## config.mk

```make
export PLATFORM = ihp-sg13g2
export DESIGN_NAME = crank_wheel_gen
export DESIGN_NICKNAME = d
export VERILOG_FILES = /design/src/rtl/crank_wheel_gen.sv
export SDC_FILE = /design/constraint.sdc
export NUM_CORES = 1
export LEC_CHECK = 0
export BUFFER_PORTS_ARGS = -buffer_cell sg13g2_buf_2
export CAP_MARGIN = 20
export CORE_UTILIZATION = 60
export DETAILED_ROUTE_END_ITERATION = 8
export PLACE_DENSITY = 0.86
export SETUP_SLACK_MARGIN = 0.3
export SYNTH_ARGS = -nofsm -noshare
export SYNTH_HDL_FRONTEND = slang
export SYNTH_SLANG_ARGS = --single-unit
```

## constraint.sdc

```tcl
create_clock -name clk -period 7.19 [get_ports clk]
set_clock_uncertainty 0.15 [all_clocks]
set_input_delay 0.3595 -clock clk [delete_from_list [all_inputs] [get_ports clk]]
set_output_delay 0.3595 -clock clk [all_outputs]
set_load 0.02 [all_outputs]
```

## src/rtl/crank_wheel_gen.sv

```systemverilog
// ---------------------------------------------------------------------------
// crank_wheel_gen
//   Missing-tooth crankshaft wheel signal generator (e.g. 60-2). It produces
//   a registered tooth waveform with a programmable tooth pitch. Used for
//   on-board self-test, loopback into the tooth-wheel capture block, and as
//   a simulation stimulus source.
//
// Ports
//   clk        : module clock
//   rst        : synchronous active-high reset
//   en         : 1 = generate; 0 = stop at the next slot boundary
//   period     : tooth pitch in clk cycles, sampled at each slot start
//                (values 0..3 are clamped to 4)
//   cap        : registered wheel signal (tooth level = ~CAP_INV)
//   tooth_idx  : current slot number, 0..TEETH_TOTAL-1
//   rev_strobe : one-cycle pulse in the first cycle of slot 0
//   busy       : 1 while generating or draining the current slot
// ---------------------------------------------------------------------------
module crank_wheel_gen #(
  parameter int TEETH_TOTAL   = 60,
  parameter int TEETH_MISSING = 2,
  parameter int PER_WIDTH     = 24,
  parameter int TCNT_WIDTH    = 6,
  parameter bit CAP_INV       = 1'b0
) (
  input  logic                  clk,
  input  logic                  rst,
  input  logic                  en,
  input  logic [PER_WIDTH-1:0]  period,
  output logic                  cap,
  output logic [TCNT_WIDTH-1:0] tooth_idx,
  output logic                  rev_strobe,
  output logic                  busy
);

  localparam logic [TCNT_WIDTH-1:0] LAST_SLOT  = TCNT_WIDTH'(TEETH_TOTAL - 1);
  localparam logic [TCNT_WIDTH-1:0] PHYS_SLOTS = TCNT_WIDTH'(TEETH_TOTAL - TEETH_MISSING);
  localparam logic [PER_WIDTH-1:0]  MIN_PER    = PER_WIDTH'(4);

  typedef enum logic [1:0] {
    ST_IDLE  = 2'd0,
    ST_RUN   = 2'd1,
    ST_DRAIN = 2'd2
  } state_t;

  state_t                  state_q, state_d;
  logic [PER_WIDTH-1:0]    ph_q, ph_d;      // phase within the current slot
  logic [PER_WIDTH-1:0]    p_q, p_d;        // active (latched) slot length
  logic [TCNT_WIDTH-1:0]   idx_q, idx_d;
  logic                    cap_q, cap_d;
  logic                    rev_q, rev_d;

  logic [PER_WIDTH-1:0]    per_clamped;
  logic                    slot_end;
  logic                    tooth_on;

  // ---------------------------------------------------------------------
  // Next-state logic. The outputs are registered, so cap/rev_strobe are
  // derived from the *next* phase/slot/period so they line up with the
  // counters they describe.
  // ---------------------------------------------------------------------
  always_comb begin
    state_d     = state_q;
    ph_d        = ph_q;
    p_d         = p_q;
    idx_d       = idx_q;
    per_clamped = (period < MIN_PER) ? MIN_PER : period;
    // p_q is never below 4, so p_q-1 cannot underflow; ph never exceeds
    // P-1, so the phase counter cannot overflow even for P = 2^W-1.
    slot_end    = (ph_q == (p_q - PER_WIDTH'(1)));

    case (state_q)
      ST_IDLE: begin
        if (en) begin
          state_d = ST_RUN;
          ph_d    = '0;
          idx_d   = '0;
          p_d     = per_clamped;
        end
      end

      ST_RUN, ST_DRAIN: begin
        if (slot_end) begin
          // Slot boundary: en decides between a normal advance and a stop.
          // A slot is never truncated, whatever en did inside it.
          ph_d = '0;
          if (en) begin
            state_d = ST_RUN;
            idx_d   = (idx_q == LAST_SLOT) ? '0 : idx_q + TCNT_WIDTH'(1);
            p_d     = per_clamped;
          end else begin
            state_d = ST_IDLE;
            idx_d   = '0;
          end
        end else begin
          ph_d = ph_q + PER_WIDTH'(1);
          if ((state_q == ST_RUN) && !en) begin
            state_d = ST_DRAIN;
          end
        end
      end

      default: begin
        state_d = ST_IDLE;
        ph_d    = '0;
        idx_d   = '0;
      end
    endcase

    // Tooth is active for the first floor(P/2) cycles of a physical slot.
    tooth_on = (state_d != ST_IDLE) && (idx_d < PHYS_SLOTS) && (ph_d < (p_d >> 1));
    cap_d    = tooth_on ^ CAP_INV;
    rev_d    = (state_d != ST_IDLE) && (idx_d == '0) && (ph_d == '0);
  end

  always_ff @(posedge clk) begin
    if (rst) begin
      state_q <= ST_IDLE;
      ph_q    <= '0;
      p_q     <= MIN_PER;
      idx_q   <= '0;
      cap_q   <= CAP_INV;
      rev_q   <= 1'b0;
    end else begin
      state_q <= state_d;
      ph_q    <= ph_d;
      p_q     <= p_d;
      idx_q   <= idx_d;
      cap_q   <= cap_d;
      rev_q   <= rev_d;
    end
  end

  assign cap        = cap_q;
  assign tooth_idx  = idx_q;
  assign rev_strobe = rev_q;
  assign busy       = (state_q != ST_IDLE);

endmodule

```

==> results of run 1 <==
==> cell families (layout without fill, tap and decap cells) <==
| family | Yosys count | after routing |
|---|---|---|
| other | 1 | 58 |
| AND/OR/NAND/NOR | 293 | 293 |
| multiplexers | 26 | 26 |
| XOR/XNOR | 30 | 30 |
| buffers and inverters | 69 | 107 |
| AO/OA/AOI/OAI | 129 | 129 |
| flip-flops | 58 | 58 |
==> worst register-to-register path, stage delays in order (launching register included) <==
cell,delay [ns]
dfrbpq_1,0.22
or4_1,0.34
or4_1,0.32
nor3_1,0.14
mux2_1,0.22
nor4_2,0.18
nand3_1,0.34
nand2_2,0.17
buf_1,0.21
o21ai_1,0.12
a22oi_1,0.24
xor2_1,0.18
nand4_1,0.20
nor4_2,0.16
and2_1,0.12
a221oi_1,0.06
==> how the worst min path moves through the flow <==
stage	endpoint	slack (ns)	cells past startpoint
global placement	p_q[3]	0.19	2
finish	state_q[1]	0.03	2
detailed placement	p_q[3]	0.19	2
CTS	state_q[1]	0.01	2
global route	state_q[1]	0.001	2
floorplan	p_q[3]	0.16	2
==> cell type report <==
class,count,share of cell area [%]
multi-input combinational,478,53.9
sequential,58,30.3
timing repair buffer,64,5.63
tie,58,4.49
clock buffer,17,4.18
inverter,20,1.16
clock inverter,6,0.348
==> stage by stage <==
stage | hold slack [ns] | worst slack (ns) | std cells
floorplan | 0.161 | 4.38 | 663
global placement | 0.186 | 3.90 | 678
detailed placement | 0.193 | 3.77 | 678
CTS | 0.0116 | 3.75 | 701
global route | 0.00118 | 3.47 | 701
finish | 0.0293 | 3.69 | 701
==> routing by layer <==
layer	up-vias	share of wire, %	GRT usage (%)	wire (microns)
Metal4	9	7.7	0.290	1430
Metal3	286	42	16.0	7740
Metal2	2190	50	28.9	9270
Metal5	-	0.39	0	72
Metal1	2334	-	-	-
==> synth_stat cells, types with 7 or more instances <==
master,n
and4_1,10
a21oi_1,23
nor2b_1,34
xnor2_1,15
nor4_1,15
o21ai_1,49
nand2_1,35
xor2_1,15
nor3_1,18
nand3_1,23
and2_1,20
a221oi_1,12
nand4_1,21
a22oi_1,27
buf_1,31
buf_4,8
a21o_1,18
or4_1,7
dfrbpq_1,58
nand2b_1,11
inv_1,20
nor2_1,59
mux2_1,24
and3_1,10
or2_1,11
==> registers in the layout, indices dropped and copies added (netlist names) <==
signal	count
p_q	24
ph_q	24
tooth_idx	6
state_q	2
cap	1
rev_strobe	1
==> report_power, final <==
part           switching [mW]  total, mW  internal (mW)
Combinational          0.0702      0.120         0.0500
Sequential            0.00850      0.458          0.449
Clock                   0.102      0.273          0.170
Total                   0.181      0.851          0.670
==> flow_summary_export.csv, run 1 <==
group,metric,value,unit
run,cap_violations,0,
pwr,power,851,uW
die,die_h,154,microns
clock_tree,clockBufferDepth,2,
pwr,ir_drop,1.63,mV
die,pin_count,36,
route,routed_via_density,6.87,
route,vias,4819,
synthesis,yosys-mux-area-fraction,5.60,%
clock_tree,path_clk_slew,0.04,ns
clock_tree,h-tree-depth,4,
synthesis,synth_seq_cells,58,
pwr,power.leakage,329,nW
timing,drv_fanout,1,
setup_path,critPathCaptureType,"flop",
clock_tree,postCtsSetupRepairBufs,0,
setup_path,r2r_cells,15,
synthesis,ys.flop_type,"dfrbpq_1",
setup_path,crit_chain,"or4_1, or4_1, nor3_1, mux2_1, nor4_2, nand3_1, nand2_2, buf_1, o21ai_1, a22oi_1, xor2_1, nand4_1, nor4_2, and2_1, a221oi_1",
synthesis,synth_comb_area_leader,"simple AND/OR/NAND/NOR gates",
final_layout,multi_input_area,5050,sq um
synthesis,synth_area,8500,sq um
setup_path,slowest_delay,0.34,ns
clock_tree,cts_tree,"done",
timing,hold_viol,0,
setup_path,crit_buf_inv,1,
final_layout,layout-drive-gt1-share,9.42,%
placement,placed_area,8950,sq um
die,core_area,13900,sq um
timing,maxSlewHeadroom,80.8,%
final_layout,final_area,9370,sq um
route,drt_pass1_iterations,5,
die,tapCellCount,0,
run_status,failed_checks,"max-fanout violations",
die,start_util,61.2,%
hold_path,hp-start,"rst",
die,rows,31,
setup_path,timing.rr.start,"p_q[1]",
final_layout,nets,724,
setup_path,regToRegSetupSlack,3.69,ns
final_layout,postLayoutCoreUtil,67.5,%
pwr,power_density,90.8,nW/um^2
die,die_w,154,microns
global_routing,grt_start_max_net_pins,17,
setup_path,worst_setup_path_start_kind,"flop",
setup_path,path_depth,15,
final_layout,diodes,0,
synthesis,synth.distinct_cells,37,
setup_path,critPathRequiredTime,7.25,ns
synthesis,synth_top_area_cell,"dfrbpq_1",
synthesis,avgSynthCellArea,14.0,sq um
setup_path,crit_family,"simple AND/OR/NAND/NOR gates",
placement,gp_congestion,0.499,
final_layout,fillers,702,
synthesis,ys_top_cells_by_area,"dfrbpq_1 33%, o21ai_1 5.2%, mux2_1 5.1%, nor2_1 5.0%, nor2b_1 3.6%",
route,antenna_left,0,
global_routing,antenna_found_initial,0,
timing,finalMaxSlewViolations,0,
die,die-area,23700,sq um
setup_path,r2r-end,"cap",
synthesis,synth-simple-area-share,32.8,%
placement,portBuffers,35,
timing,fin_crit,3.50,ns
timing,setup_tns,0,ns
synthesis,yosysTopAreaCellShare,33.4,%
clock_tree,cts.repair.resized,0,
timing,fin_crit_sh,48.7,%
synthesis,synth_compound_area_share,15.9,%
final_layout,seqCellArea,2840,sq um
clock_tree,cts_hold_buf,0,
timing,rsz0062_at_grt,"false",
timing,setup_viol,0,
run_status,status,"finished, violations left",
global_routing,grt_first_pass_wirelength,29400,microns
final_layout,final_common_cell,"nor2_1",
setup_path,cpMaxStageDelayCell,"or4_1",
global_routing,grt_pass1_vias,4489,
hold_path,min_path_type,"in2reg",
placement,dp_hpwl,14700,microns
clock_tree,insertion_delay,0.34,ns
clock_tree,numCtsBuffers,17,
clock_tree,cts.sinks,58,
setup_path,startpoint,"p_q[1]",
synthesis,ys_seq_area_share,33.4,%
setup_path,crit_path_end,"cap",
clock_tree,cts-root-buf,"buf_4",
route,wl,18500,microns
final_layout,area_growth_syn_to_layout,10.3,%
setup_path,worstPathArrival,3.56,ns
setup_path,path_max_fanout,8,
route,first_iter_violations,550,
global_routing,grt-ovfl-total,0,
route,wl_per_cell,26.4,microns
global_routing,grtUsageTotal,10.9,%
setup_path,criticalPathCategory,"reg2reg",
synthesis,synth_xor_area_share,5.13,%
timing,worst_pin_slew,0.482,ns
route,drc,0,
final_layout,layout_common_cells,"59 x nor2_1, 58 x dfrbpq_1, 58 x tiehi",
synthesis,syn_inst,606,
timing,timing.fmax,0.286,GHz
synthesis,yosysWarnings,1,
(Power assumes the default switching activity.)
==> run 2, diff against run 1 <==
==> constraint.sdc (replaced) <==
create_clock -name clk -period 3.3 [get_ports clk]
set_clock_uncertainty 0.15 [all_clocks]
set_input_delay 0.165 -clock clk [delete_from_list [all_inputs] [get_ports clk]]
set_output_delay 0.165 -clock clk [all_outputs]
set_load 0.02 [all_outputs]
==> run 2 against run 1 <==
Net effect: the flow still finishes with violations (max-fanout violations); combinational power up 140%; sequential cell count unchanged; clock-buffer cell count unchanged; die area unchanged; power up 120%; via count up 8.9%; maximum frequency up 11%; hold slack worse by 0.0084 ns; global-route usage up 0.55 points; wire length up 11%; highest routed layer unchanged.
==> flow_summary_export.csv, run 2 (synthesized netlist as in run 1, its figures left out) <==
group,metric,value,unit
run_status,status,"finished, violations left",
run_status,failed_checks,"max-fanout violations",
timing,finalWorstSetupSlack,0.134,ns
pwr,ir_drop,3.90,mV
final_layout,multi_input_area,5080,sq um
placement,gp_congestion,0.556,
route,first_iter_violations,683,
final_layout,final_common_cell,"buf_1",
timing,drv_fanout,1,
pwr,power_density,189,nW/um^2
pwr,power,1.88,mW
route,dr_wl_metal3,8590,microns
route,wl_per_cell,27.0,microns
route,drc,0,
pwr,intPower,1.48,mW
die,die_w,154,microns
route,dr_wl_metal4,2430,microns
setup_path,criticalPathCategory,"reg2reg",
placement,placedCellCount,687,
die,pin_count,36,
global_routing,grtUsagemetal4,1.14,%
placement,preCtsSetupSlack,0.0570,ns
clock_tree,numCtsBuffers,17,
global_routing,top_usage_layer,"Metal2",
final_layout,seqCellArea,2850,sq um
die,die_h,154,microns
timing,fin_crit_sh,95.9,%
timing,setup_viol,0,
global_routing,grt_first_pass_wirelength,31000,microns
timing,worst_pin_slew,0.411,ns
pwr,p_seq_share,53.2,%
clock_tree,insertion_delay,0.33,ns
timing,timing.fmax,0.316,GHz
pwr,power.leakage,306,nW
placement,portBuffers,35,
route,wirelength_metal2,9380,microns
setup_path,critPathRequiredTime,3.35,ns
global_routing,grt_util_metal3,17.2,%
run,cap_violations,0,
timing,maxSlewHeadroom,83.6,%
route,routed_via_density,6.91,
setup_path,path_max_fanout,8,
final_layout,layout-drive-gt1-share,11.7,%
pwr,comb_power_share,15.6,%
global_routing,grt-ovfl-total,0,
clock_tree,cts_tree,"done",
clock_tree,clockBufferDepth,2,
global_routing,grt_start_max_net_pins,17,
die,rows,31,
route,vias,5248,
die,core_area,13900,sq um
clock_tree,cts-root-buf,"buf_4",
final_layout,area_growth_syn_to_layout,17.4,%
final_layout,final_cells,760,
global_routing,grt_pass1_vias,4717,
die,tapCellCount,0,
global_routing,use_metal2,29.0,%
global_routing,grtUsageTotal,11.5,%
final_layout,fillers,633,
pwr,clkPwrFrac,31.2,%
final_layout,layout_common_cells,"64 x buf_1, 59 x nor2_1, 58 x tiehi",
setup_path,critPathCaptureType,"flop",
timing,finalMaxSlewViolations,0,
setup_path,worstPathArrival,3.22,ns
placement,dp_hpwl,15500,microns
hold_path,min_path_type,"in2reg",
final_layout,diodes,0,
clock_tree,cts.sinks,58,
route,antenna_left,0,
setup_path,worst_setup_path_start_kind,"flop",
clock_tree,path_clk_slew,0.03,ns
pwr,switchingPower,402,uW
final_layout,nets,783,
die,die-area,23700,sq um
die,start_util,61.2,%
timing,whs,0.0208,ns
clock_tree,h-tree-depth,4,
timing,hold_viol,0,
route,drt_pass1_iterations,5,
pwr,netSwitchingFraction,21.4,%
timing,fin_crit,3.17,ns
route,wl,20500,microns
global_routing,antenna_found_initial,0,
timing,rsz0062_at_grt,"true",
-- run 2: cell types whose count changed in the layout (fill, tap and decap cells not counted), sizes merged --
cell and delta:
buf +49, dlygate4sd3 +10
-- run 2: worst paths after layout --
check	start	endpoint	slack [ns]	depth (start not counted)
hold / removal	period[5]	p_q[5]	0.02	3
hold reg to reg	p_q[3]	p_q[3]	0.19	2
setup / recovery	p_q[1]	cap	0.13	17
setup reg to reg	p_q[1]	cap	0.13	17
-- run 2: per-stage QoR --
step / instance area (sq um) / setup TNS (ns) / util, %
floorplan: 8910 / 0 / -
global placement: 9030 / 0 / 65.0
detailed placement: 9030 / 0 / 65.0
CTS: 9700 / 0 / 69.8
global route: 9970 / -0.0253 / 71.8
finish: 9970 / 0 / 71.8
-- run 2: layer usage --
metal / part of all wire [%] / vias to the layer above
Metal2: 46 / 2336
Metal3: 42 / 448
Metal4: 12 / 16
Metal5: 0.53 / -
Metal1: - / 2448
-- run 2: final cells by class --
class	instances	area share, %
multi-input combinational	478	50.9
sequential	58	28.6
timing repair buffer	123	10.9
tie	58	4.22
clock buffer	17	3.93
inverter	20	1.09
clock inverter	6	0.327
-- run 2: power by group through the flow --
| stage | Combinational [mW] | Clock [mW] | Sequential [mW] |
|---|---|---|---|
| 6_report | 0.293 | 0.587 | 1.00 |
| 3_3_place_gp | 0.251 | 0 | 1.01 |
| 3_5_place_dp | 0.259 | 0 | 1.01 |
| 2_1_floorplan | 0.206 | 0 | 0.999 |
| 5_1_grt | 0.316 | 0.633 | 1.00 |
| 4_1_cts | 0.269 | 0.596 | 0.999 |
-- run 2: critical path, cell delays in order, from the launching register on --
cell	delay (ns)
dfrbpq_2	0.20
or4_1	0.26
or4_1	0.32
nor3_2	0.13
mux2_1	0.21
nor4_2	0.19
nand4_1	0.18
buf_1	0.11
nand3_1	0.08
nand2_2	0.12
buf_4	0.13
buf_1	0.12
mux2_1	0.19
or2_1	0.12
nand4_1	0.14
nor4_2	0.20
and2_1	0.12
a221oi_1	0.06
-- run 2: repair_timing --
item / in CTS / in global routing
resized for setup: 4 / 9
endpoints found under the setup margin: 2 / 2
gates cloned: 0 / 0
pin swaps: 14 / 23
setup buffers: 15 / 25
endpoints found under the hold margin: 11 / 3
hold buffers: 7 / 3
==> run 3, diff against run 2 <==
--- a/config.mk
+++ b/config.mk
@@ -7,9 +7,11 @@
 export LEC_CHECK = 0
 export BUFFER_PORTS_ARGS = -buffer_cell sg13g2_buf_2
 export CAP_MARGIN = 20
-export CORE_UTILIZATION = 60
+export CELL_PAD_IN_SITES_DETAIL_PLACEMENT = 2
+export CELL_PAD_IN_SITES_GLOBAL_PLACEMENT = 2
+export CORE_UTILIZATION = 40
 export DETAILED_ROUTE_END_ITERATION = 8
-export PLACE_DENSITY = 0.86
+export PLACE_DENSITY = 0.88
 export SETUP_SLACK_MARGIN = 0.3
 export SYNTH_ARGS = -nofsm -noshare
 export SYNTH_HDL_FRONTEND = slang
==> constraint.sdc (replaced) <==
create_clock -name clk -period 3.6 [get_ports clk]
set_clock_uncertainty 0.15 [all_clocks]
set_input_delay 0.18 -clock clk [delete_from_list [all_inputs] [get_ports clk]]
set_output_delay 0.18 -clock clk [all_outputs]
set_load 0.02 [all_outputs]
==> run 3 against run 2 <==
Net effect: non-clock buffer count is 15 lower; first-iteration DRC count is 29% lower; critical path type unchanged; worst setup slack better by 0.070 ns; the run still ends with max-fanout violations unresolved; maximum frequency is 6.8% lower; critical path depth is 1 lower.
==> flow_summary_export.csv, run 3 (synthesized netlist as in run 1, its figures left out) <==
group,metric,value,unit
run_status,status,"finished, violations left",
run_status,failed_checks,"max-fanout violations",
die,die-area,32700,sq um
setup_path,cpMaxStageDelayCell,"or4_1",
setup_path,path_max_fanout,8,
setup_path,worst_setup_path_start_kind,"flop",
final_layout,postLayoutCoreUtil,48.7,%
timing,drv_fanout,1,
timing,maxSlewHeadroom,80.3,%
die,rows,38,
clock_tree,clockBufferDepth,2,
route,wl_per_cell,37.6,microns
route,first_iter_violations,487,
global_routing,grt_pass1_vias,5125,
die,die_h,181,microns
timing,fin_crit,3.40,ns
clock_tree,h-tree-depth,4,
final_layout,final_common_cell,"nor2_1",
global_routing,grt_first_pass_wirelength,38000,microns
hold_path,min_path_type,"in2reg",
setup_path,regToRegSetupSlack,0.20,ns
placement,placed_area,8990,sq um
setup_path,slowest_delay,0.29,ns
clock_tree,insertion_delay,0.30,ns
route,drc,0,
final_layout,area_growth_syn_to_layout,19.6,%
timing,timing.fmax,0.294,GHz
pwr,ir_drop,7.64,mV
pwr,power.leakage,711,nW
clock_tree,cts_tree,"done",
global_routing,grt_start_max_net_pins,17,
clock_tree,cts.sinks,58,
timing,worst_pin_slew,0.494,ns
timing,fin_crit_sh,94.4,%
die,start_util,40.7,%
run,cap_violations,0,
pwr,power_density,211,nW/um^2
global_routing,antenna_found_initial,0,
route,drt_pass1_iterations,5,
timing,rsz0062_at_grt,"false",
final_layout,layout-drive-gt1-share,11.3,%
die,pin_count,36,
setup_path,path_common_cell,"a221oi_1",
die,die_w,181,microns
final_layout,fillers,1385,
placement,portBuffers,35,
setup_path,crit_chain,"or4_1, buf_1, nor4_1, a221oi_1, a21o_1, nor4_2, and3_1, buf_1, or4_1, nand3_1, a21oi_1, o21ai_1, a221oi_1, nor4_2, and2_1, a221oi_1",
clock_tree,cts-root-buf,"buf_8",
timing,hold_viol,0,
route,antenna_left,0,
final_layout,nets,768,
setup_path,critPathCaptureType,"flop",
die,core_area,20900,sq um
pwr,power,2.15,mW
clock_tree,path_clk_slew,0.03,ns
die,tapCellCount,0,
route,routed_via_density,7.23,
final_layout,final_area,10200,sq um
timing,finalMaxSlewViolations,0,
timing,setup_tns,0,ns
setup_path,criticalPathCategory,"reg2reg",
route,vias,5389,
timing,setup_viol,0,
placement,gp_congestion,0.482,
placement,dp_hpwl,18600,microns
global_routing,grt-ovfl-total,0,
route,wl,28000,microns
final_layout,layout_common_cells,"59 x nor2_1, 58 x dfrbpq_1, 58 x tiehi, 58 x buf_1, 49 x o21ai_1",
setup_path,worstPathArrival,3.39,ns
clock_tree,numCtsBuffers,17,
final_layout,diodes,0,
global_routing,grtUsageTotal,10.3,%
setup_path,critPathRequiredTime,3.60,ns
==> run 3: changes by cell type in the layout (fill, tap and decap cells not counted), moves of 4 or more <==
cell,before,now
dlygate4sd3_1,10,3
buf_1,64,58
buf_2,46,42
buf_8,16,1
dfrbpq_1,52,58
buf_16,0,16
dfrbpq_2,6,0
==> run 3: path summary, 6_finish.rpt <==
| kind | end | startpoint | depth (start not counted) |
|---|---|---|---|
| min reg2reg | p_q[3] | p_q[3] | 2 |
| max reg2reg | cap | p_q[0] | 16 |
| max | cap | p_q[0] | 16 |
| min | p_q[3] | en | 3 |
==> run 3: area by class of cell <==
class	count	area, sq um	area share (%)
inverter	20	109	1.07
tie	58	421	4.14
timing repair buffer	108	924	9.09
clock inverter	6	32.7	0.321
clock buffer	17	749	7.37
sequential	58	2840	28.0
multi-input combinational	478	5090	50.1
==> run 3: through the flow <==
step | hold WS (ns) | worst slack [ns] | std cells
final | 0.0192 | 0.203 | 745
after global routing | 0.0269 | 0.0587 | 745
after CTS | 0.00151 | 0.308 | 717
after detailed placement | 0.193 | 0.161 | 683
after global placement | 0.186 | 0.336 | 683
after floorplan | 0.0962 | 0.793 | 663
==> run 3: timing repair <==
| item | CTS | global route |
|---|---|---|
| hold buffers | 3 | 0 |
| endpoints found under the hold margin | 4 | 0 |
| endpoints found under the setup margin | 2 | 2 |
| resized for setup | 2 | 9 |
| setup buffers | 8 | 28 |
| pin swaps | 4 | 22 |
==> run 3: layer usage <==
| metal | wire, microns | global-route usage, % | vias to the layer above |
|---|---|---|---|
| Metal2 | 14800 | 27.9 | 2700 |
| Metal4 | 2220 | 0.766 | 9 |
| Metal3 | 11000 | 14.3 | 259 |
| Metal1 | - | - | 2421 |
| Metal5 | 74 | 0 | - |
==> run 3: report_power, final <==
group | internal, mW | switching (mW)
Clock | 0.669 | 0.275
Sequential | 0.899 | 0.0202
Combinational | 0.110 | 0.172
==> run 3: critical path, delay by kind of cell (launching register included) <==
kind	cells	cell delay, ns
and+or+nand+nor	8	1.44
AOI/OAI and AO/OA	6	1.04
DFF	1	0.21
buffers and inverters	2	0.40
